File: src/rtl/vga_timing_pkg.sv
// Shared VGA timing constants (640x480@60 defaults), total derivation and
// region-compare helpers used by the sync generator.
package vga_timing_pkg;

  localparam int DEF_H_ACTIVE = 640;
  localparam int DEF_H_FP     = 16;
  localparam int DEF_H_SYNC   = 96;
  localparam int DEF_H_BP     = 48;
  localparam int DEF_V_ACTIVE = 480;
  localparam int DEF_V_FP     = 10;
  localparam int DEF_V_SYNC   = 2;
  localparam int DEF_V_BP     = 33;
  localparam int DEF_CW       = 10;

  // Total length of one axis: active -> front porch -> sync -> back porch.
  function automatic int axis_total(input int active, input int fp, input int sync, input int bp);
    return active + fp + sync + bp;
  endfunction

  // Position lies in the visible part of the axis.
  function automatic logic in_active(input int pos, input int active);
    return (pos < active);
  endfunction

  // Position lies inside the sync pulse, which follows active and front porch.
  function automatic logic in_sync(input int pos, input int active, input int fp, input int sync);
    return (pos >= (active + fp)) && (pos < (active + fp + sync));
  endfunction

endpackage

File: src/rtl/vga_axis_counter.sv
// Modulo counter for one raster axis: counts 0..MODULUS-1 while enabled,
// reloads INIT on reset, and flags the enabled step that wraps to 0.
module vga_axis_counter #(
  parameter int CW      = 10,
  parameter int MODULUS = 800,
  parameter int INIT    = 0
) (
  input  logic          clk,
  input  logic          rst_n,
  input  logic          en,
  output logic [CW-1:0] count,
  output logic          wrap
);

  localparam logic [CW-1:0] LAST     = CW'(MODULUS - 1);
  localparam logic [CW-1:0] INIT_VAL = CW'(INIT);
  localparam logic [CW-1:0] ONE      = CW'(1);

  // Carry is combinational so the next axis steps on the same edge as the wrap.
  assign wrap = en && (count == LAST);

  // Count register: wrap to zero at the end of the axis, otherwise step when enabled.
  always_ff @(posedge clk or negedge rst_n) begin
    if (!rst_n) begin
      count <= INIT_VAL;
    end else if (wrap) begin
      count <= '0;
    end else if (en) begin
      count <= count + ONE;
    end else begin
      count <= count;
    end
  end

endmodule

File: src/rtl/vga_sync_gen.sv
// VGA pixel-timing generator: registered hsync/vsync, raw x/y, de and
// line/frame start strobes, advancing once per pix_ce.
// Optional look-ahead fetch position is built when VGA_SYNC_GEN_PREFETCH_EN
// is defined; otherwise fetch_x/fetch_y/fetch_de are constant 0.
module vga_sync_gen
  import vga_timing_pkg::*;
#(
  parameter int H_ACTIVE = DEF_H_ACTIVE,
  parameter int H_FP     = DEF_H_FP,
  parameter int H_SYNC   = DEF_H_SYNC,
  parameter int H_BP     = DEF_H_BP,
  parameter int V_ACTIVE = DEF_V_ACTIVE,
  parameter int V_FP     = DEF_V_FP,
  parameter int V_SYNC   = DEF_V_SYNC,
  parameter int V_BP     = DEF_V_BP,
  parameter bit HS_POL   = 1'b0,
  parameter bit VS_POL   = 1'b0,
  parameter int CW       = DEF_CW,
  parameter int PREFETCH = 1
) (
  input  logic          clk,
  input  logic          rst_n,
  input  logic          pix_ce,
  output logic          hsync,
  output logic          vsync,
  output logic          de,
  output logic [CW-1:0] x,
  output logic [CW-1:0] y,
  output logic          line_start,
  output logic          frame_start,
  output logic [CW-1:0] fetch_x,
  output logic [CW-1:0] fetch_y,
  output logic          fetch_de
);

  localparam int H_TOTAL = axis_total(H_ACTIVE, H_FP, H_SYNC, H_BP);
  localparam int V_TOTAL = axis_total(V_ACTIVE, V_FP, V_SYNC, V_BP);

  logic [CW-1:0] h;
  logic [CW-1:0] v;
  logic          h_wrap;
  logic          v_wrap;

  // Horizontal position steps on every pixel strobe.
  vga_axis_counter #(.CW(CW), .MODULUS(H_TOTAL), .INIT(0)) u_h_cnt (
    .clk   (clk),
    .rst_n (rst_n),
    .en    (pix_ce),
    .count (h),
    .wrap  (h_wrap)
  );

  // Vertical position steps only when the line wraps.
  vga_axis_counter #(.CW(CW), .MODULUS(V_TOTAL), .INIT(0)) u_v_cnt (
    .clk   (clk),
    .rst_n (rst_n),
    .en    (h_wrap),
    .count (v),
    .wrap  (v_wrap)
  );

  // Output stage: capture the current position and its decoded timing on each strobe.
  always_ff @(posedge clk or negedge rst_n) begin
    if (!rst_n) begin
      x           <= '0;
      y           <= '0;
      de          <= 1'b0;
      hsync       <= ~HS_POL;
      vsync       <= ~VS_POL;
      line_start  <= 1'b0;
      frame_start <= 1'b0;
    end else if (pix_ce) begin
      x           <= h;
      y           <= v;
      de          <= in_active(int'(h), H_ACTIVE) && in_active(int'(v), V_ACTIVE);
      hsync       <= in_sync(int'(h), H_ACTIVE, H_FP, H_SYNC) ? HS_POL : ~HS_POL;
      vsync       <= in_sync(int'(v), V_ACTIVE, V_FP, V_SYNC) ? VS_POL : ~VS_POL;
      line_start  <= (h == '0);
      frame_start <= (h == '0) && (v == '0);
    end else begin
      x           <= x;
      y           <= y;
      de          <= de;
      hsync       <= hsync;
      vsync       <= vsync;
      line_start  <= 1'b0;
      frame_start <= 1'b0;
    end
  end

`ifdef VGA_SYNC_GEN_PREFETCH_EN
  // Look-ahead counters start PREFETCH pixels past (0,0) and then track h/v step for step.
  localparam int FETCH_H0 = PREFETCH % H_TOTAL;
  localparam int FETCH_V0 = (PREFETCH / H_TOTAL) % V_TOTAL;

  logic [CW-1:0] fh;
  logic [CW-1:0] fv;
  logic          fh_wrap;
  logic          fv_wrap;

  vga_axis_counter #(.CW(CW), .MODULUS(H_TOTAL), .INIT(FETCH_H0)) u_fh_cnt (
    .clk   (clk),
    .rst_n (rst_n),
    .en    (pix_ce),
    .count (fh),
    .wrap  (fh_wrap)
  );

  vga_axis_counter #(.CW(CW), .MODULUS(V_TOTAL), .INIT(FETCH_V0)) u_fv_cnt (
    .clk   (clk),
    .rst_n (rst_n),
    .en    (fh_wrap),
    .count (fv),
    .wrap  (fv_wrap)
  );

  // Look-ahead outputs are registered exactly like x/y/de so the lead stays PREFETCH strobes.
  always_ff @(posedge clk or negedge rst_n) begin
    if (!rst_n) begin
      fetch_x  <= '0;
      fetch_y  <= '0;
      fetch_de <= 1'b0;
    end else if (pix_ce) begin
      fetch_x  <= fh;
      fetch_y  <= fv;
      fetch_de <= in_active(int'(fh), H_ACTIVE) && in_active(int'(fv), V_ACTIVE);
    end else begin
      fetch_x  <= fetch_x;
      fetch_y  <= fetch_y;
      fetch_de <= fetch_de;
    end
  end

  // Frame-wrap carries have no consumer; sink them explicitly.
  logic unused_carry;
  assign unused_carry = v_wrap ^ fv_wrap;
`else
  // No look-ahead path in this build: fetch port is constant zero.
  assign fetch_x  = '0;
  assign fetch_y  = '0;
  assign fetch_de = 1'b0;

  // Frame-wrap carry and look-ahead distance have no consumer in this build.
  logic unused_carry;
  assign unused_carry = v_wrap;
  localparam int unused_prefetch = PREFETCH;
`endif

endmodule
File: config.mk
export PLATFORM = ihp-sg13g2
export DESIGN_NAME = vga_sync_gen
export DESIGN_NICKNAME = d
export VERILOG_FILES = /design/src/rtl/vga_timing_pkg.sv /design/src/rtl/vga_axis_counter.sv /design/src/rtl/vga_sync_gen.sv
export SDC_FILE = /design/constraint.sdc
export NUM_CORES = 1
export LEC_CHECK = 0
export ABC_AREA = 0
export BUFFER_PORTS_ARGS = -buffer_cell sg13g2_buf_2
export CAP_MARGIN = 20
export CORE_ASPECT_RATIO = 1.1
export CORE_MARGIN = 20
export CORE_UTILIZATION = 30
export CTS_CLUSTER_DIAMETER = 200
export DETAILED_ROUTE_END_ITERATION = 6
export GPL_TIMING_DRIVEN = 0
export PLACE_DENSITY = 0.55
export SETUP_SLACK_MARGIN = 0.05
export SYNTH_ARGS = -nofsm -noshare
export SYNTH_HDL_FRONTEND = slang
export SYNTH_SLANG_ARGS = --single-unit
File: constraint.sdc
create_clock -name clk -period 1.3 [get_ports clk]
set_input_delay 0.195 -clock clk [delete_from_list [all_inputs] [get_ports clk]]
set_output_delay 0.195 -clock clk [all_outputs]
set_load 0.05 [all_outputs]
File: ihp-sg13g2_excerpts/config.mk
# Some lines of ihp-sg13g2/config.mk
# A value set with ?= is a default, which the design's own settings replace.
export DONT_USE_CELLS += \
sg13g2_lgcp_1 \
sg13g2_sighold \
sg13g2_slgcp_1 \
sg13g2_dfrbp_2
export CORE_MARGIN ?= 17.5
export PLACE_DENSITY ?= 0.65
export MIN_ROUTING_LAYER    ?= Metal2
export MAX_ROUTING_LAYER    ?= Metal5
File: ihp-sg13g2_excerpts/tech.lef
# Some lines of ihp-sg13g2/lef/sg13g2_tech.lef
LAYER Metal2
  TYPE ROUTING ;
  DIRECTION VERTICAL ;
  PITCH 0.48 ;
  WIDTH 0.20 ;
END Metal2
LAYER Metal3
  TYPE ROUTING ;
  DIRECTION HORIZONTAL ;
  PITCH 0.42 ;
  WIDTH 0.20 ;
END Metal3
LAYER Metal4
  TYPE ROUTING ;
  DIRECTION VERTICAL ;
  PITCH 0.48 ;
  WIDTH 0.20 ;
END Metal4
LAYER Metal5
  TYPE ROUTING ;
  DIRECTION HORIZONTAL ;
  PITCH 0.42 ;
  WIDTH 0.20 ;
END Metal5
# Some lines of ihp-sg13g2/lef/sg13g2_stdcell.lef
SITE CoreSite
  CLASS CORE ;
  SIZE 0.48 BY 3.78 ;
END CoreSite
File: ihp-sg13g2_excerpts/setRC.tcl
# Some lines of ihp-sg13g2/setRC.tcl
# kohm/um and pF/um, for estimates until the routed wires are extracted.
set_layer_rc -layer Metal2 -resistance 2.53519E-03 -capacitance 1.69121E-04
set_layer_rc -layer Metal3 -resistance 1.54329E-03 -capacitance 1.82832E-04
set_layer_rc -layer Metal4 -resistance 6.31424E-04 -capacitance 1.66454E-04
set_layer_rc -layer Metal5 -resistance 6.84051E-04 -capacitance 8.57431E-05
set_wire_rc -signal -resistance 2.07259E-03 -capacitance 1.73072E-04
set_wire_rc -clock -resistance 2.48603E-03 -capacitance 1.44812E-04
File: ihp-sg13g2_excerpts/cells.lib
/* Excerpt of the cell library that the flow read, with its values unchanged. Cells: for some kinds
   of gate, the type with the most total area after synthesis (run 1). It also covers part of the
   worst setup path after synthesis (run 1). Some of that path's arcs have their delay table, with
   only the index points near the path's slews and loads. Of an arc's conditions, only those that
   set its delay on the path are kept. Everything else is left out. */
/* ihp-sg13g2/lib/sg13g2_stdcell_typ_1p20V_25C.lib */
library (sg13g2_stdcell_typ_1p20V_25C) {
  delay_model : table_lookup;
  capacitive_load_unit (1,pf);
  leakage_power_unit : "1pW";
  time_unit : "1ns";
  voltage_unit : "1V";
  input_threshold_pct_fall : 50;
  input_threshold_pct_rise : 50;
  nom_temperature : 25;
  nom_voltage : 1.2;
  output_threshold_pct_fall : 50;
  output_threshold_pct_rise : 50;
  slew_lower_threshold_pct_fall : 20;
  slew_lower_threshold_pct_rise : 20;
  slew_upper_threshold_pct_fall : 80;
  slew_upper_threshold_pct_rise : 80;
  operating_conditions (sg13g2_stdcell_typ_1p20V_25C) {
    process : 1;
    temperature : 25;
    voltage : 1.2;
  }
  lu_table_template (TIMING_DELAY_7x7ds1) {
    variable_1 : input_net_transition;
    variable_2 : total_output_net_capacitance;
  }
  cell (sg13g2_and4_1) {
    area : 14.5152;
    pin (X) {
      direction : "output";
      function : "(A*B*C*D)";
      max_capacitance : 0.3;
      timing () {
        related_pin : "D";
        timing_sense : positive_unate;
        timing_type : combinational;
        cell_rise (TIMING_DELAY_7x7ds1) {
          index_1 ("0.0186, 0.0966");
          index_2 ("0.001, 0.0234");
          values ( \
            "0.139669, 0.222515", \
            "0.167619, 0.250848" \
          );
        }
      }
    }
    pin (A) {
      direction : "input";
      capacitance : 0.00236977;
      rise_capacitance : 0.0023564;
      fall_capacitance : 0.00238314;
    }
    pin (B) {
      direction : "input";
      capacitance : 0.00249579;
      rise_capacitance : 0.00253026;
      fall_capacitance : 0.00246131;
    }
    pin (C) {
      direction : "input";
      capacitance : 0.00249119;
      rise_capacitance : 0.00253497;
      fall_capacitance : 0.00244741;
    }
    pin (D) {
      direction : "input";
      capacitance : 0.00249915;
      rise_capacitance : 0.00255237;
      fall_capacitance : 0.00244592;
    }
  }
  cell (sg13g2_buf_1) {
    area : 7.2576;
    cell_leakage_power : 110.317;
    pin (X) {
      direction : "output";
      function : "A";
      max_capacitance : 0.3;
    }
    pin (A) {
      direction : "input";
      capacitance : 0.00226339;
      rise_capacitance : 0.00229273;
      fall_capacitance : 0.00223405;
    }
  }
  cell (sg13g2_dfrbpq_1) {
    area : 48.9888;
    cell_leakage_power : 510.516;
    pin (Q) {
      direction : "output";
      function : "IQ";
      max_capacitance : 0.3;
      timing () {
        related_pin : "CLK";
        timing_sense : non_unate;
        timing_type : rising_edge;
        cell_rise (TIMING_DELAY_7x7ds1) {
          index_1 ("0.0186, 0.0966");
          index_2 ("0.001, 0.0234, 0.039");
          values ( \
            "0.156312, 0.221556, 0.264872", \
            "0.193883, 0.259702, 0.303134" \
          );
        }
      }
    }
    pin (CLK) {
      direction : "input";
      capacitance : 0.00276968;
      rise_capacitance : 0.00296935;
      fall_capacitance : 0.00253673;
    }
    pin (D) {
      direction : "input";
      capacitance : 0.00141962;
      rise_capacitance : 0.00140953;
      fall_capacitance : 0.00142972;
    }
    pin (RESET_B) {
      direction : "input";
      capacitance : 0.00508666;
      rise_capacitance : 0.00509659;
      fall_capacitance : 0.00507838;
    }
    ff (IQ,IQN) {
      clear : "RESET_B'";
      clocked_on : "CLK";
      next_state : "D";
    }
  }
  cell (sg13g2_mux2_1) {
    area : 18.144;
    cell_leakage_power : 246.339;
    pin (X) {
      direction : "output";
      function : "(!S*A0)+(S*A1)";
      max_capacitance : 0.3;
    }
    pin (A0) {
      direction : "input";
      capacitance : 0.00278055;
      rise_capacitance : 0.00282301;
      fall_capacitance : 0.00273808;
    }
    pin (A1) {
      direction : "input";
      capacitance : 0.00288461;
      rise_capacitance : 0.0029269;
      fall_capacitance : 0.00284232;
    }
    pin (S) {
      direction : "input";
      capacitance : 0.00505031;
      rise_capacitance : 0.00509659;
      fall_capacitance : 0.00500403;
    }
  }
  cell (sg13g2_nor2b_1) {
    area : 9.072;
    pin (Y) {
      direction : "output";
      function : "!(A+!B_N)";
      max_capacitance : 0.3;
      timing () {
        related_pin : "B_N";
        timing_sense : positive_unate;
        timing_type : combinational;
        cell_rise (TIMING_DELAY_7x7ds1) {
          index_1 ("0.0186, 0.0966");
          index_2 ("0.001, 0.0234, 0.039");
          values ( \
            "0.0718906, 0.203199, 0.292994", \
            "0.105429, 0.236985, 0.327056" \
          );
        }
      }
    }
    pin (A) {
      direction : "input";
      capacitance : 0.00292348;
      rise_capacitance : 0.00299738;
      fall_capacitance : 0.00284958;
    }
    pin (B_N) {
      direction : "input";
      capacitance : 0.00226593;
      rise_capacitance : 0.00229613;
      fall_capacitance : 0.00223574;
    }
  }
  cell (sg13g2_o21ai_1) {
    area : 9.072;
    cell_leakage_power : 126.64;
    pin (Y) {
      direction : "output";
      function : "!((A1+A2)*B1)";
      max_capacitance : 0.3;
    }
    pin (A1) {
      direction : "input";
      capacitance : 0.00337155;
      rise_capacitance : 0.00346418;
      fall_capacitance : 0.00327892;
    }
    pin (A2) {
      direction : "input";
      capacitance : 0.0033406;
      rise_capacitance : 0.00352754;
      fall_capacitance : 0.00315366;
    }
    pin (B1) {
      direction : "input";
      capacitance : 0.00320963;
      rise_capacitance : 0.00329962;
      fall_capacitance : 0.00311964;
    }
  }
  cell (sg13g2_xnor2_1) {
    area : 14.5152;
    cell_leakage_power : 194.767;
    pin (Y) {
      direction : "output";
      function : "!(A^B)";
      max_capacitance : 0.3;
      timing () {
        related_pin : "B";
        timing_sense : positive_unate;
        timing_type : combinational;
        when : "A";
        cell_fall (TIMING_DELAY_7x7ds1) {
          index_1 ("0.0186, 0.0966, 0.174");
          index_2 ("0.001, 0.0234");
          values ( \
            "0.0719399, 0.16319", \
            "0.103958, 0.197621", \
            "0.124748, 0.219568" \
          );
        }
      }
    }
    pin (A) {
      direction : "input";
      capacitance : 0.00562179;
      rise_capacitance : 0.00565498;
      fall_capacitance : 0.0055886;
    }
    pin (B) {
      direction : "input";
      capacitance : 0.00508831;
      rise_capacitance : 0.00510961;
      fall_capacitance : 0.00506701;
    }
  }
}
# --- Word-level counts from Yosys, hierarchy flattened ---
# Cells that the tools add are included.
# Widths: inputs -> output; s select.
op_classes:
  add_sub_neg: 2
  order_cmp: 6
  n_eq_ne: 2
  muxes: 8
  n_reduce_logical: 10
op_table:
  columns: ["operator", "n"]
  rows:
  - ["$mux 10", 4]
  - ["$add 10x1->10 const B", 2]
  - ["$eq 10x10->1 const B", 2]
  - ["$logic_not 10->1", 2]
  - ["$lt 10x10->1 const B", 2]
  - ["$lt 10x9->1 const B", 2]
  - ["$ge 10x10->1 const B", 1]
  - ["$ge 10x9->1 const B", 1]
  - ["$logic_and 1x1->1", 6]
  - ["$mux 1", 4]
  - ["$reduce_bool 2->1", 2]
word_totals:
  ff_bits: 45
  word_cells: 37

# --- Longest topological paths before layout ---
# Gate-level depths: netlist (run 1).
logic_depth:
  depth_word: 4
  mapped_depth: 7
  mapped_depth_nobuf: 5

# --- By module ---
# From an unflattened synthesis (run 1), not the netlist that was laid out.
hier_totals:
  cells_unflattened: 181
  hier_area_um2: 3764.9
by_module_without_submodules:
  columns: ["module", "n_inst", "cells_each", "area_each_um2", "seq_area_each_um2"]
  rows:
  - ["vga_sync_gen", 1, 95, 2068.4, 1224.7]
  - ["vga_axis_counter at u_v_cnt", 1, 45, 870.9, 489.9]
  - ["vga_axis_counter at u_h_cnt", 1, 41, 825.6, 489.9]

# --- Worst setup path after synthesis (run 1) ---
# Ideal clock, no wire load.
synth_timing:
  kind: "register -> register"
  startpoint: "reg u_h_cnt.count[8]"
  endpoint: "reg u_v_cnt.count[8]"
  setup_ps: 123
  arrival_ps: 1028
  required_time_ps: 1177
  setup_slack_ps: 149
  stages_incl_launch_ff: 8
  path_buffers: 2
  synth_period_minus_slack_ps: 1151
  cell_sequence: "dfrbpq_1 buf_8 nor2b_1 and4_1 buf_8 and4_2 nand4_1 xnor2_1"
synth_between:
  elab_chain_len: 4
synth_lines:
  columns: ["item", "line_no", "source"]
  rows:
  - ["start, declared", "vga_axis_counter.sv:11", "output logic [CW-1:0] count,"]
  - ["start signal, assigned", "vga_axis_counter.sv:29", "count <= count + ONE;"]
  - ["start signal, assigned", "vga_axis_counter.sv:31", "count <= count;"]
  - ["$eq 10x10->1 (*)", "vga_axis_counter.sv:20", "assign wrap = en && (count == LAST);"]
  - ["$logic_and 1x1->1 (*)", "vga_axis_counter.sv:20", null]
  - ["$logic_and 1x1->1", "vga_axis_counter.sv:20", null]
  - ["$mux 10 / $reduce_bool 2->1 (equally long branches)", null, null]
  - ["end signal, assigned", "vga_axis_counter.sv:29", null]
  - ["end signal, assigned", "vga_axis_counter.sv:31", null]
  - ["end, declared", "vga_axis_counter.sv:11", null]
# Mark *: on every way between the ends. The rest lies on a longest branch, timed or not.
# A chain may end at the register's enable or synchronous reset.

# --- Worst setup path in the final report (run 1) ---
# Ends and elaborated chain as after synthesis.

# --- Use of the excerpt's cells after synthesis (run 1) ---
synth_cell_usage:
  columns: ["lib_cell", "n", "total_area_um2"]
  rows:
  - ["dfrbpq_1", 45, 2204.5]
  - ["mux2_1", 20, 362.9]
  - ["buf_1", 24, 174.2]
  - ["xnor2_1", 9, 130.6]
  - ["o21ai_1", 13, 117.9]
  - ["and4_1", 3, 43.5]
  - ["nor2b_1", 2, 18.1]
  - ["types not in the excerpt (19)", 73, 709.4]
  - ["all cells", 189, 3761.3]

# --- Cell delays on the worst setup path before layout (run 1) ---
# Ideal clock, no wire load.
synth_launch:
  kind: "register -> register"
  launch_clock_arrival_ns: 0.0000
synth_arcs:
  columns: ["lib_cell", "arc", "edges", "in_slew_ns", "fanout", "output_load_pF", "arc_delay_ns", "out_arrival_ns"]
  rows:
  - ["dfrbpq_1", "CLK->Q", "rise->rise", 0.0000, 1, 0.0087, 0.1698, 0.1698]
  - ["buf_8", "A->X", "rise->rise", 0.0467, 9, 0.0265, 0.0796, 0.2493]
  - ["nor2b_1", "B_N->Y", "rise->rise", 0.0279, 1, 0.0026, 0.0850, 0.3343]
  - ["and4_1", "D->X", "rise->rise", 0.0516, 1, 0.0087, 0.1801, 0.5144]
  - ["buf_8", "A->X", "rise->rise", 0.0611, 8, 0.0249, 0.0859, 0.6003]
  - ["and4_2", "B->X", "rise->rise", 0.0278, 4, 0.0145, 0.1889, 0.7892]
  - ["nand4_1", "D->Y", "rise->fall", 0.0646, 1, 0.0051, 0.1308, 0.9200]
  - ["xnor2_1", "B->Y", "fall->fall", 0.1037, 1, 0.0014, 0.1077, 1.0277]
synth_path_end:
  arrival_ns: 1.0277
  required_time_ns: 1.1772
  setup_slack_ns: 0.1495

==> results.toml, run 1 <==
[sta]
slew_viol_final = 0
worstMarginPinSlew_ns = 0.242
rsz0062_at_grt = "yes"
slew_headroom_pct = 90.3
drv_fanout = 0
fin_worst_skew_ns = 0.00355
setup_viol = 0
hold_ws_ns = 0.241
min_period_over_period_pct = 91.6
finalSetupTns_ns = 0
finalCriticalPeriod_ns = 1.19
hold_violations = 0
max_freq_mhz = 840

[synth]
synth_top_area_cell = "dfrbpq_1"
synth_cell_types = 26
ys_warn_count = 1
ys_seq_area_share_pct = 58.6
yosysTopAreaCellShare_pct = 58.6
ys_ff_latch = 45
synth_area_mm2 = 0.00376
synth_area_leaders = "dfrbpq_1 (59%), mux2_1 (9.6%), buf_1 (4.6%)"
synthCells = 189
syn_avg_cell_area_um2 = 19.9

[floorplan]
die_h_um = 157
ios = 49
core_area_mm2 = 0.0121
nWellTaps = 0
std_cell_rows = 30
die_w_um = 147
design.die.area_mm2 = 0.0231
initial_utilization_pct = 31.1

[final_layout]
layout_common_cells = "dfrbpq_1 (45), buf_1 (41), buf_2 (29), tielo (21), mux2_1 (20)"
n_antenna_cell = 0
final_common_cell = "dfrbpq_1"
syn_to_final_growth_pct = 19.5
drive_above_1_share_pct = 16.8
nFillCells = 774
stdcell_count = 268
nNetsFinal = 270

[worst_setup_path]
crit_path_start = "u_h_cnt.count[8]"
r2r_setup_slack_ns = 0.11
reg2reg_depth = 8
endpoint_kind = "register"
rr_startpoint = "u_h_cnt.count[8]"
critical_path.max_stage_delay_ns = 0.19
cp_data_arrival_time_ns = 1.30
crit_type = "reg -> reg"
critPathCapture = "u_v_cnt.count[8]"
cp_slowest_cell = "dfrbpq_1"
crit_chain = "buf_8 -> buf_16 -> nor2b_2 -> and4_1 -> buf_8 -> and4_2 -> nand4_1 -> xnor2_1"
required_ns = 1.41
start_kind = "register"
cp_common_cell = "buf_8"
cp_max_fo = 6
regToRegEndpoint = "u_v_cnt.count[8]"

[power]
power_density_mw_per_mm2 = 744
power_leakage_nw = 495
ir_worst_vdd_v = 0.00597

[drt]
via_count = 1441
drc = 0
routedWlPerCell_um = 24.7
ant_nets = 0
routed-wl-metal3_mm = 3.11
firstDrtPassIters = 4
routed_wl_mm = 6.62
drt_iter0_drc = 57
route.metal4.wl_um = 107
wl_metal2_mm = 3.40
vias_per_cell = 5.38

[clock_network]
clkLatencyLatePin_ns = 0.23
cts_buffer_depth = 2
holdBufCountCts = 0
cts_buffers = 9
clock_sinks = 45
h-tree-depth = 3
cts-root-buf = "buf_4"
cts_tree = "done"
clk_pin_slew_ns = 0.04

[global_routing]
overflow = 0
grt_pass1_vias = 1569
antenna_found_initial = 0
track_usage_pct = 4.13
grt_max_degree = 9
grt_pass1_wl_mm = 10.3

[place]
gp_congestion = 0.529
io_buffers = 27
dp_cells = 250
hpwl_mm = 5.10

[run_status]
status = "complete, no violations"

[flow_run]
maxCapViolCount = 0

[worst_hold_path]
hold_path.class = "in -> reg"
-- state kept, by name (all words and copies together), names as in the netlist --
| register | count |
|---|---|
| de | 1 |
| frame_start | 1 |
| hsync | 1 |
| line_start | 1 |
| u_h_cnt.count | 10 |
| u_v_cnt.count | 10 |
| vsync | 1 |
| x | 10 |
| y | 10 |
-- cells in the mapped netlist --
| library cell | n |
|---|---|
| and4_2 | 1 |
| nand2_1 | 12 |
| xnor2_1 | 9 |
| tielo | 1 |
| mux2_1 | 20 |
| nand4_1 | 5 |
| buf_8 | 3 |
| or2_1 | 1 |
| or4_1 | 1 |
| and2_1 | 4 |
| o21ai_1 | 13 |
| a21o_1 | 2 |
| and4_1 | 3 |
| buf_1 | 24 |
| buf_2 | 1 |
| nor4_1 | 7 |
| a21oi_1 | 1 |
| nand3_1 | 7 |
| nor3_1 | 3 |
| xor2_1 | 4 |
| nor2_1 | 8 |
| nor2b_1 | 2 |
| inv_1 | 8 |
| nand2b_1 | 2 |
| and3_1 | 2 |
| dfrbpq_1 | 45 |
-- layout make-up --
class	instances	area [um2]	area share [%]
Buffer	28	254	5.65
Clock buffer	9	131	2.91
Clock inverter	3	16.3	0.363
Inverter	8	43.5	0.969
Multi-Input combinational cell	107	1260	27.9
Sequential cell	45	2200	49.1
Tie cell	21	152	3.39
Timing Repair Buffer	47	437	9.73
-- worst min-delay path by stage --
stage / start / end / slack [ns] / cells past startpoint
floorplan: u_h_cnt.count[3] / u_h_cnt.count[3] / 0.28 / 1
global placement: x[0] / x[0] / 0.29 / 2
detailed placement: de / de / 0.29 / 2
CTS: pix_ce / u_h_cnt.count[3] / 0.23 / 3
global route: pix_ce / u_h_cnt.count[3] / 0.23 / 3
finish: pix_ce / u_h_cnt.count[3] / 0.24 / 3
-- cells by family (layout without fill, tap and decap cells) --
family	count (synthesis)	after routing	share of synthesized area [%]
other	1	21	0.193
XOR/XNOR	13	13	5.02
flip-flops	45	45	58.6
multiplexers	20	20	9.65
buffers and inverters	36	95	7.91
AND/OR/NAND/NOR	58	58	14.6
AO/OA/AOI/OAI	16	16	4.05
-- per-layer routing --
| metal | global-route usage, % | up-vias | part of all wire [%] |
|---|---|---|---|
| Metal5 | 0 | - | 0 |
| Metal4 | 0 | 0 | 1.6 |
| Metal3 | 6.81 | 15 | 47 |
| Metal2 | 10.1 | 626 | 51 |
| Metal1 | - | 800 | - |
-- what timing repair did --
action                                  in CTS  in global routing
pin swaps                                    3                  1
setup buffers                                3                  3
endpoints found under the setup margin       8                  5
gates resized for setup                      5                  3
-- stage by stage --
step / util, % / worst slack [ns] / total power, W / cell area, um2
global placement: 34.4 / 0.0991 / 0.00279 / 4150
floorplan: - / 0.149 / 0.00264 / 3910
detailed placement: 35.2 / -0.0891 / 0.00281 / 4250
global route: 37.2 / 0.0404 / 0.00346 / 4490
CTS: 36.9 / 0.0662 / 0.00336 / 4460
finish: 37.2 / 0.109 / 0.00334 / 4490
-- report_power, final --
part | switching, W | internal, W
combinational | 0.000357 | 0.000221
sequential | 0.000101 | 0.00211
clock | 0.000294 | 0.000261
-- critical path: cells and delay by family, from the launching register on --
kind	cells	cell delay [ns]
buffers and inverters	3	0.23
DFF	1	0.19
and+or+nand+nor	4	0.55
xor gates and xnor gates	1	0.11
Power figures use the tool's default switching activity.
==> run 2, diff against run 1 <==
--- a/config.mk
+++ b/config.mk
@@ -14,8 +14,9 @@
 export CTS_CLUSTER_DIAMETER = 200
 export DETAILED_ROUTE_END_ITERATION = 6
 export GPL_TIMING_DRIVEN = 0
-export PLACE_DENSITY = 0.55
+export PLACE_DENSITY = 0.54
 export SETUP_SLACK_MARGIN = 0.05
 export SYNTH_ARGS = -nofsm -noshare
 export SYNTH_HDL_FRONTEND = slang
+export SYNTH_HIERARCHICAL = 1
 export SYNTH_SLANG_ARGS = --single-unit
==> run 2 against run 1 <==
Effect of this change: the run now ends with setup timing unresolved; final cell count is 0.75% higher; fmax is 9.4% lower; power increased by 3.4%; synthesized area is essentially flat; cell area is 2.1% higher; critical path depth grew 2; combinational power rose by 4.3%; wire length increased by 2.4%.
==> results.toml, run 2 <==
[floorplan]
initial_utilization_pct = 31.2
die_h_um = 157
core_area_mm2 = 0.0121
nWellTaps = 0
std_cell_rows = 30
design.die.area_mm2 = 0.0231
ios = 49
die_w_um = 147

[synth]
ys_seq_area_share_pct = 58.6
synth_area_leaders = "dfrbpq_1 (59%), mux2_1 (9.6%), buf_1 (4.0%)"
ys_warn_count = 5
synth_cell_types = 31
synth_comb_area_leader = "simple AND/OR/NAND/NOR gates"
yosys.area_share.simple_pct = 16.6
synth_common_cells = "dfrbpq_1 (45), buf_1 (21), mux2_1 (20), nand2_1 (9), xnor2_1 (9)"
synthCells = 181
syn_avg_cell_area_um2 = 20.8
yosysTopAreaCellShare_pct = 58.6
ys.flop_type = "dfrbpq_1"
ys_ff_latch = 45
synthMuxAreaShare_pct = 10.2
synth_top_area_cell = "dfrbpq_1"
synthXorXnorAreaFrac_pct = 5.78
synth_compound_gate_area_share_pct = 2.51
yosysMostFrequentCell = "dfrbpq_1"
synth_area_mm2 = 0.00376

[clock_network]
cts_buffers = 9
cts_buffer_depth = 2
cts_tree = "done"
h-tree-depth = 3
clk_pin_slew_ns = 0.04
clock_sinks = 45
clkLatencyLatePin_ns = 0.24
cts-root-buf = "buf_4"

[drt]
drc = 0
via_count = 1419
firstDrtPassIters = 4
ant_nets = 0
routed_wl_mm = 6.78
routedWlPerCell_um = 25.1
drt_iter0_drc = 44
vias_per_cell = 5.26

[worst_setup_path]
critical-path-top-delay-family = "simple AND/OR/NAND/NOR gates"
path_buf_inv = 4
cp_data_arrival_time_ns = 1.43
cp_max_fo = 8
endpoint_kind = "register"
required_ns = 1.41
cp_slowest_cell = "and4_2"
critical_path.max_stage_delay_ns = 0.21
cp_common_cell = "buf_2"
reg2reg_depth = 8
r2r_setup_slack_ns = 0
regToRegEndpoint = "u_v_cnt/count[6]"
crit_path_start = "pix_ce"
critPathCapture = "u_v_cnt/count[6]"
start_kind = "input pin"
cp.depth = 10
crit_chain = "buf_2 -> buf_1 -> nand2_2 -> nor4_2 -> and4_2 -> nand3_1 -> nor3_2 -> buf_2 -> buf_2 -> xor2_1"
crit_type = "in -> reg"
rr_startpoint = "u_h_cnt/count[8]"

[power]
power_density_mw_per_mm2 = 753
comb_power_share_pct = 17.4
total_power_w = 0.00346
switching_share_pct = 23.2
pwr-share-clk_pct = 17.3
ir_worst_vdd_v = 0.00714
p_seq_share_pct = 65.2
p_int_w = 0.00265
power.net_switching_w = 0.000801
power_leakage_nw = 485

[global_routing]
grt_pass1_vias = 1533
antenna_found_initial = 0
track_usage_pct = 4.24
grt_max_degree = 9
overflow = 0
grt_pass1_wl_mm = 10.2

[place]
gp_congestion = 0.519
hpwl_mm = 5.09
dp_cells = 244
io_buffers = 27
pre_cts_slack_ns = -0.454

[sta]
slew_viol_final = 0
drv_fanout = 0
max_freq_mhz = 761
finalCriticalPeriod_ns = 1.31
finalSetupTns_ns = -0.0255
slew_headroom_pct = 89.3
fin_worst_skew_ns = 0.00683
fin_ws_ns = -0.0148
worstMarginPinSlew_ns = 0.269
min_period_over_period_pct = 101
setup_viol = 2
rsz0062_at_grt = "yes"
hold_ws_ns = 0.0979
hold_violations = 0

[final_layout]
stdcell_count = 270
final_common_cell = "buf_1"
layout_common_cells = "buf_1 (48), dfrbpq_1 (38), buf_2 (30), tielo (21), mux2_1 (20)"
nFillCells = 781
nNetsFinal = 268
drive_above_1_share_pct = 23.7
n_antenna_cell = 0
syn_to_final_growth_pct = 21.9

[run_status]
status = "finished, violations left"
violations = "setup timing"

[worst_hold_path]
hold_path.class = "in -> reg"

[flow_run]
maxCapViolCount = 0
==> run 2: cell types whose count changed in the layout (fill, tap and decap cells not counted), sizes merged, moves of 3 or more <==
cell	previous run	this run
o21ai	13	5
buf	84	90
nand2b	2	6
inv	11	8
nand2	12	9
nor2	8	5
==> run 2: worst min-delay path by stage <==
stage | start | to | slack (ns) | cells past startpoint
2_1_floorplan | hsync | hsync | 0.27 | 2
3_3_place_gp | vsync | vsync | 0.29 | 2
3_5_place_dp | u_h_cnt/count[1] | u_h_cnt/count[1] | 0.27 | 1
4_1_cts | pix_ce | u_h_cnt/count[0] | 0.08 | 2
5_1_grt | pix_ce | u_h_cnt/count[0] | 0.06 | 2
6_report | pix_ce | u_h_cnt/count[0] | 0.1 | 2
==> run 2: through the flow <==
stage | cell area, um2 | utilization, %
after floorplan | 3920 | -
after global placement | 4170 | 34.5
after detailed placement | 4280 | 35.5
after CTS | 4530 | 37.5
after global routing | 4590 | 38.0
final | 4590 | 38.0
==> run 2: cell type report <==
cell class	instances	area, um2	area share [%]
inverter	5	27.2	0.593
buffer	24	205	4.47
clock buffer	13	160	3.48
clock inverter	3	16.3	0.356
sequential	45	2220	48.3
timing repair buffer	53	439	9.57
tie	21	152	3.32
multi-input combinational	106	1370	29.9
==> run 2: worst register-to-register path, stage delays in order (launching register included) <==
cell	delay, ns
dfrbpq_2	0.22
nand2_2	0.05
nor4_2	0.14
and4_2	0.21
nand3_1	0.13
nor3_2	0.14
buf_2	0.12
buf_2	0.07
xor2_1	0.08
==> run 2: kinds of logic (layout without fill, tap and decap cells) <==
| logic type | count (synthesis) | in the layout |
|---|---|---|
| buffers and inverters | 29 | 98 |
| xor gates and xnor gates | 15 | 15 |
| other | 1 | 21 |
| muxes | 21 | 21 |
| and+or+nand+nor | 61 | 61 |
| AOI/OAI and AO/OA | 9 | 9 |
| DFF | 45 | 45 |
==> run 2: timing repair <==
item	CTS	global route
setup buffers	7	3
hold endpoints to repair	0	0
pin swaps	10	6
hold buffers	0	0
setup endpoints to repair	8	9
resized for setup	7	8
gates cloned	0	0
==> run 2: power groups by stage <==
| stage | sequential (W) | clock [W] | combinational [W] |
|---|---|---|---|
| finish | 0.00225 | 0.000599 | 0.000603 |
| global route | 0.00227 | 0.000681 | 0.000642 |
| CTS | 0.00225 | 0.000626 | 0.000607 |
| detailed placement | 0.00228 | 0 | 0.000591 |
| global placement | 0.00231 | 0 | 0.000531 |
| floorplan | 0.00244 | 0 | 0.000245 |
==> run 2: per-layer routing <==
layer	routed length, um	up-vias	track usage [%]	part of all wire (%)
Metal5	0	-	0	0
Metal3	3130	9	7.31	46
Metal2	3640	609	9.99	54
Metal4	13	0	0	0.19
Metal1	-	801	-	-
==> run 3, diff against run 2 <==
--- a/config.mk
+++ b/config.mk
@@ -8,7 +8,7 @@
 export ABC_AREA = 0
 export BUFFER_PORTS_ARGS = -buffer_cell sg13g2_buf_2
 export CAP_MARGIN = 20
-export CORE_ASPECT_RATIO = 1.1
+export CORE_ASPECT_RATIO = 1.2
 export CORE_MARGIN = 20
 export CORE_UTILIZATION = 30
 export CTS_CLUSTER_DIAMETER = 200
==> run 3 against run 2 <==
Effect of this change: the run still ends with setup timing unresolved; highest routed layer unchanged; largest power group unchanged; sequential cell count is the same; via count grew 10%; non-clock buffer count grew 23; clock power grew 2%; global-route usage grew 0.16 points; fmax grew 0.57%.
==> results.toml, run 3 (synthesis gave the netlist of run 2 again) <==
[run_status]
status = "finished, violations left"
violations = "setup timing"

[clock_network]
clk_pin_slew_ns = 0.05
cts_buffer_depth = 2
cts_buffers = 9
cts-root-buf = "buf_4"
holdBufCountCts = 0
clock_sinks = 45
cts_tree = "done"
h-tree-depth = 3
clkLatencyLatePin_ns = 0.24

[worst_setup_path]
endpoint_kind = "register"
crit_path_start = "u_h_cnt/count[9]"
cp_data_arrival_time_ns = 1.43
cp_max_fo = 5
regToRegEndpoint = "u_v_cnt/count[0]"
reg2reg_depth = 9
rr_startpoint = "u_h_cnt/count[9]"
r2r_setup_slack_ns = -0.007
start_kind = "register"
crit_type = "reg -> reg"
required_ns = 1.42

[power]
ir_worst_vdd_v = 0.00543
power_leakage_nw = 466
power_density_mw_per_mm2 = 726

[floorplan]
initial_utilization_pct = 31.6
core_area_mm2 = 0.0119
ios = 49
nWellTaps = 0
die_w_um = 142
std_cell_rows = 31
die_h_um = 163
design.die.area_mm2 = 0.0231

[sta]
finalCriticalPeriod_ns = 1.31
rsz0062_at_grt = "yes"
hold_ws_ns = 0.169
drv_fanout = 0
max_freq_mhz = 765
hold_violations = 0
min_period_over_period_pct = 101
slew_viol_final = 0
fin_ws_ns = -0.00739
slew_headroom_pct = 88.9
setup_viol = 4
worstMarginPinSlew_ns = 0.277
fin_worst_skew_ns = 0.00763

[drt]
vias_per_cell = 5.33
ant_nets = 0
via_count = 1561
drc = 0
drt_iter0_drc = 56
firstDrtPassIters = 4
routed_wl_mm = 7.24
routedWlPerCell_um = 24.7

[final_layout]
fin_util_pct = 40.0
nNetsFinal = 291
syn_to_final_growth_pct = 26.8
final_common_cell = "buf_1"
final_area_mm2 = 0.00478
layout_common_cells = "buf_1 (68), dfrbpq_1 (37), buf_2 (32), tielo (21), mux2_1 (20)"
nFillCells = 752
n_antenna_cell = 0
drive_above_1_share_pct = 22.9

[global_routing]
grt_pass1_vias = 1591
grt_pass1_wl_mm = 10.7
grt_max_degree = 9
antenna_found_initial = 0
overflow = 0
track_usage_pct = 4.40

[place]
place_area_mm2 = 0.00428
io_buffers = 27
hpwl_mm = 5.13
gp_congestion = 0.519

[worst_hold_path]
min_from = "pix_ce"
min_to = "u_h_cnt/count[3]"
holdPathStages = 3
hold_path.class = "in -> reg"

[flow_run]
maxCapViolCount = 0
run 3: worst max path at each step:
stage,to,slack (ns),depth (start not counted)
after floorplan,u_v_cnt/count[8],0.005,7
after global placement,u_v_cnt/count[8],-0.34,8
after detailed placement,u_v_cnt/count[8],-0.49,9
after CTS,u_v_cnt/count[8],-0.10,8
after global routing,x[9],-0.1,14
final,u_v_cnt/count[0],-0.007,9
run 3: routing by layer:
layer   track usage [%]  routed length [um]  up-vias
Metal3             7.25                3480       26
Metal5                0                   0        -
Metal4           0.0803                 114        0
Metal1                -                   -      847
Metal2             10.6                3650      688
run 3: final cells by class:
cell class | instances | area (um2) | area share, %
Inverter | 5 | 27.2 | 0.570
Tie cell | 21 | 152 | 3.19
Multi-Input combinational cell | 106 | 1370 | 28.7
Buffer | 24 | 205 | 4.29
Sequential cell | 45 | 2220 | 46.5
Clock inverter | 3 | 16.3 | 0.342
Timing Repair Buffer | 76 | 626 | 13.1
Clock buffer | 13 | 160 | 3.34
run 3: timing repair:
| item | in CTS | in global routing |
|---|---|---|
| pin swaps | 5 | 9 |
| endpoints found under the setup margin | 9 | 12 |
| setup buffers | 16 | 23 |
| resized for setup | 8 | 16 |
run 3: worst max-delay path, cell delays in order (launching register included):
cell and delay (ns):
dfrbpq_2 0.22, nand2b_1 0.08, nor4_2 0.12, and4_2 0.21, buf_1 0.09, buf_8 0.08, nand2b_1 0.09, buf_2 0.11
nor4_2 0.12, o21ai_1 0.08
run 3: metrics by stage:
stage	std cells	setup slack, ns	total power (W)	TNS, ns
3_5_place_dp	243	-0.488	0.00287	-3.13
6_report	293	-0.00739	0.00347	-0.0196
5_1_grt	293	-0.0989	0.00362	-0.628
3_3_place_gp	228	-0.343	0.00284	-1.84
4_1_cts	275	-0.101	0.00351	-0.621
2_1_floorplan	201	0.00526	0.00268	0
run 3: power breakdown:
group / internal, W / switching (W)
combinational: 0.000222 / 0.000377
clock: 0.000296 / 0.000313
sequential: 0.00214 / 0.000117
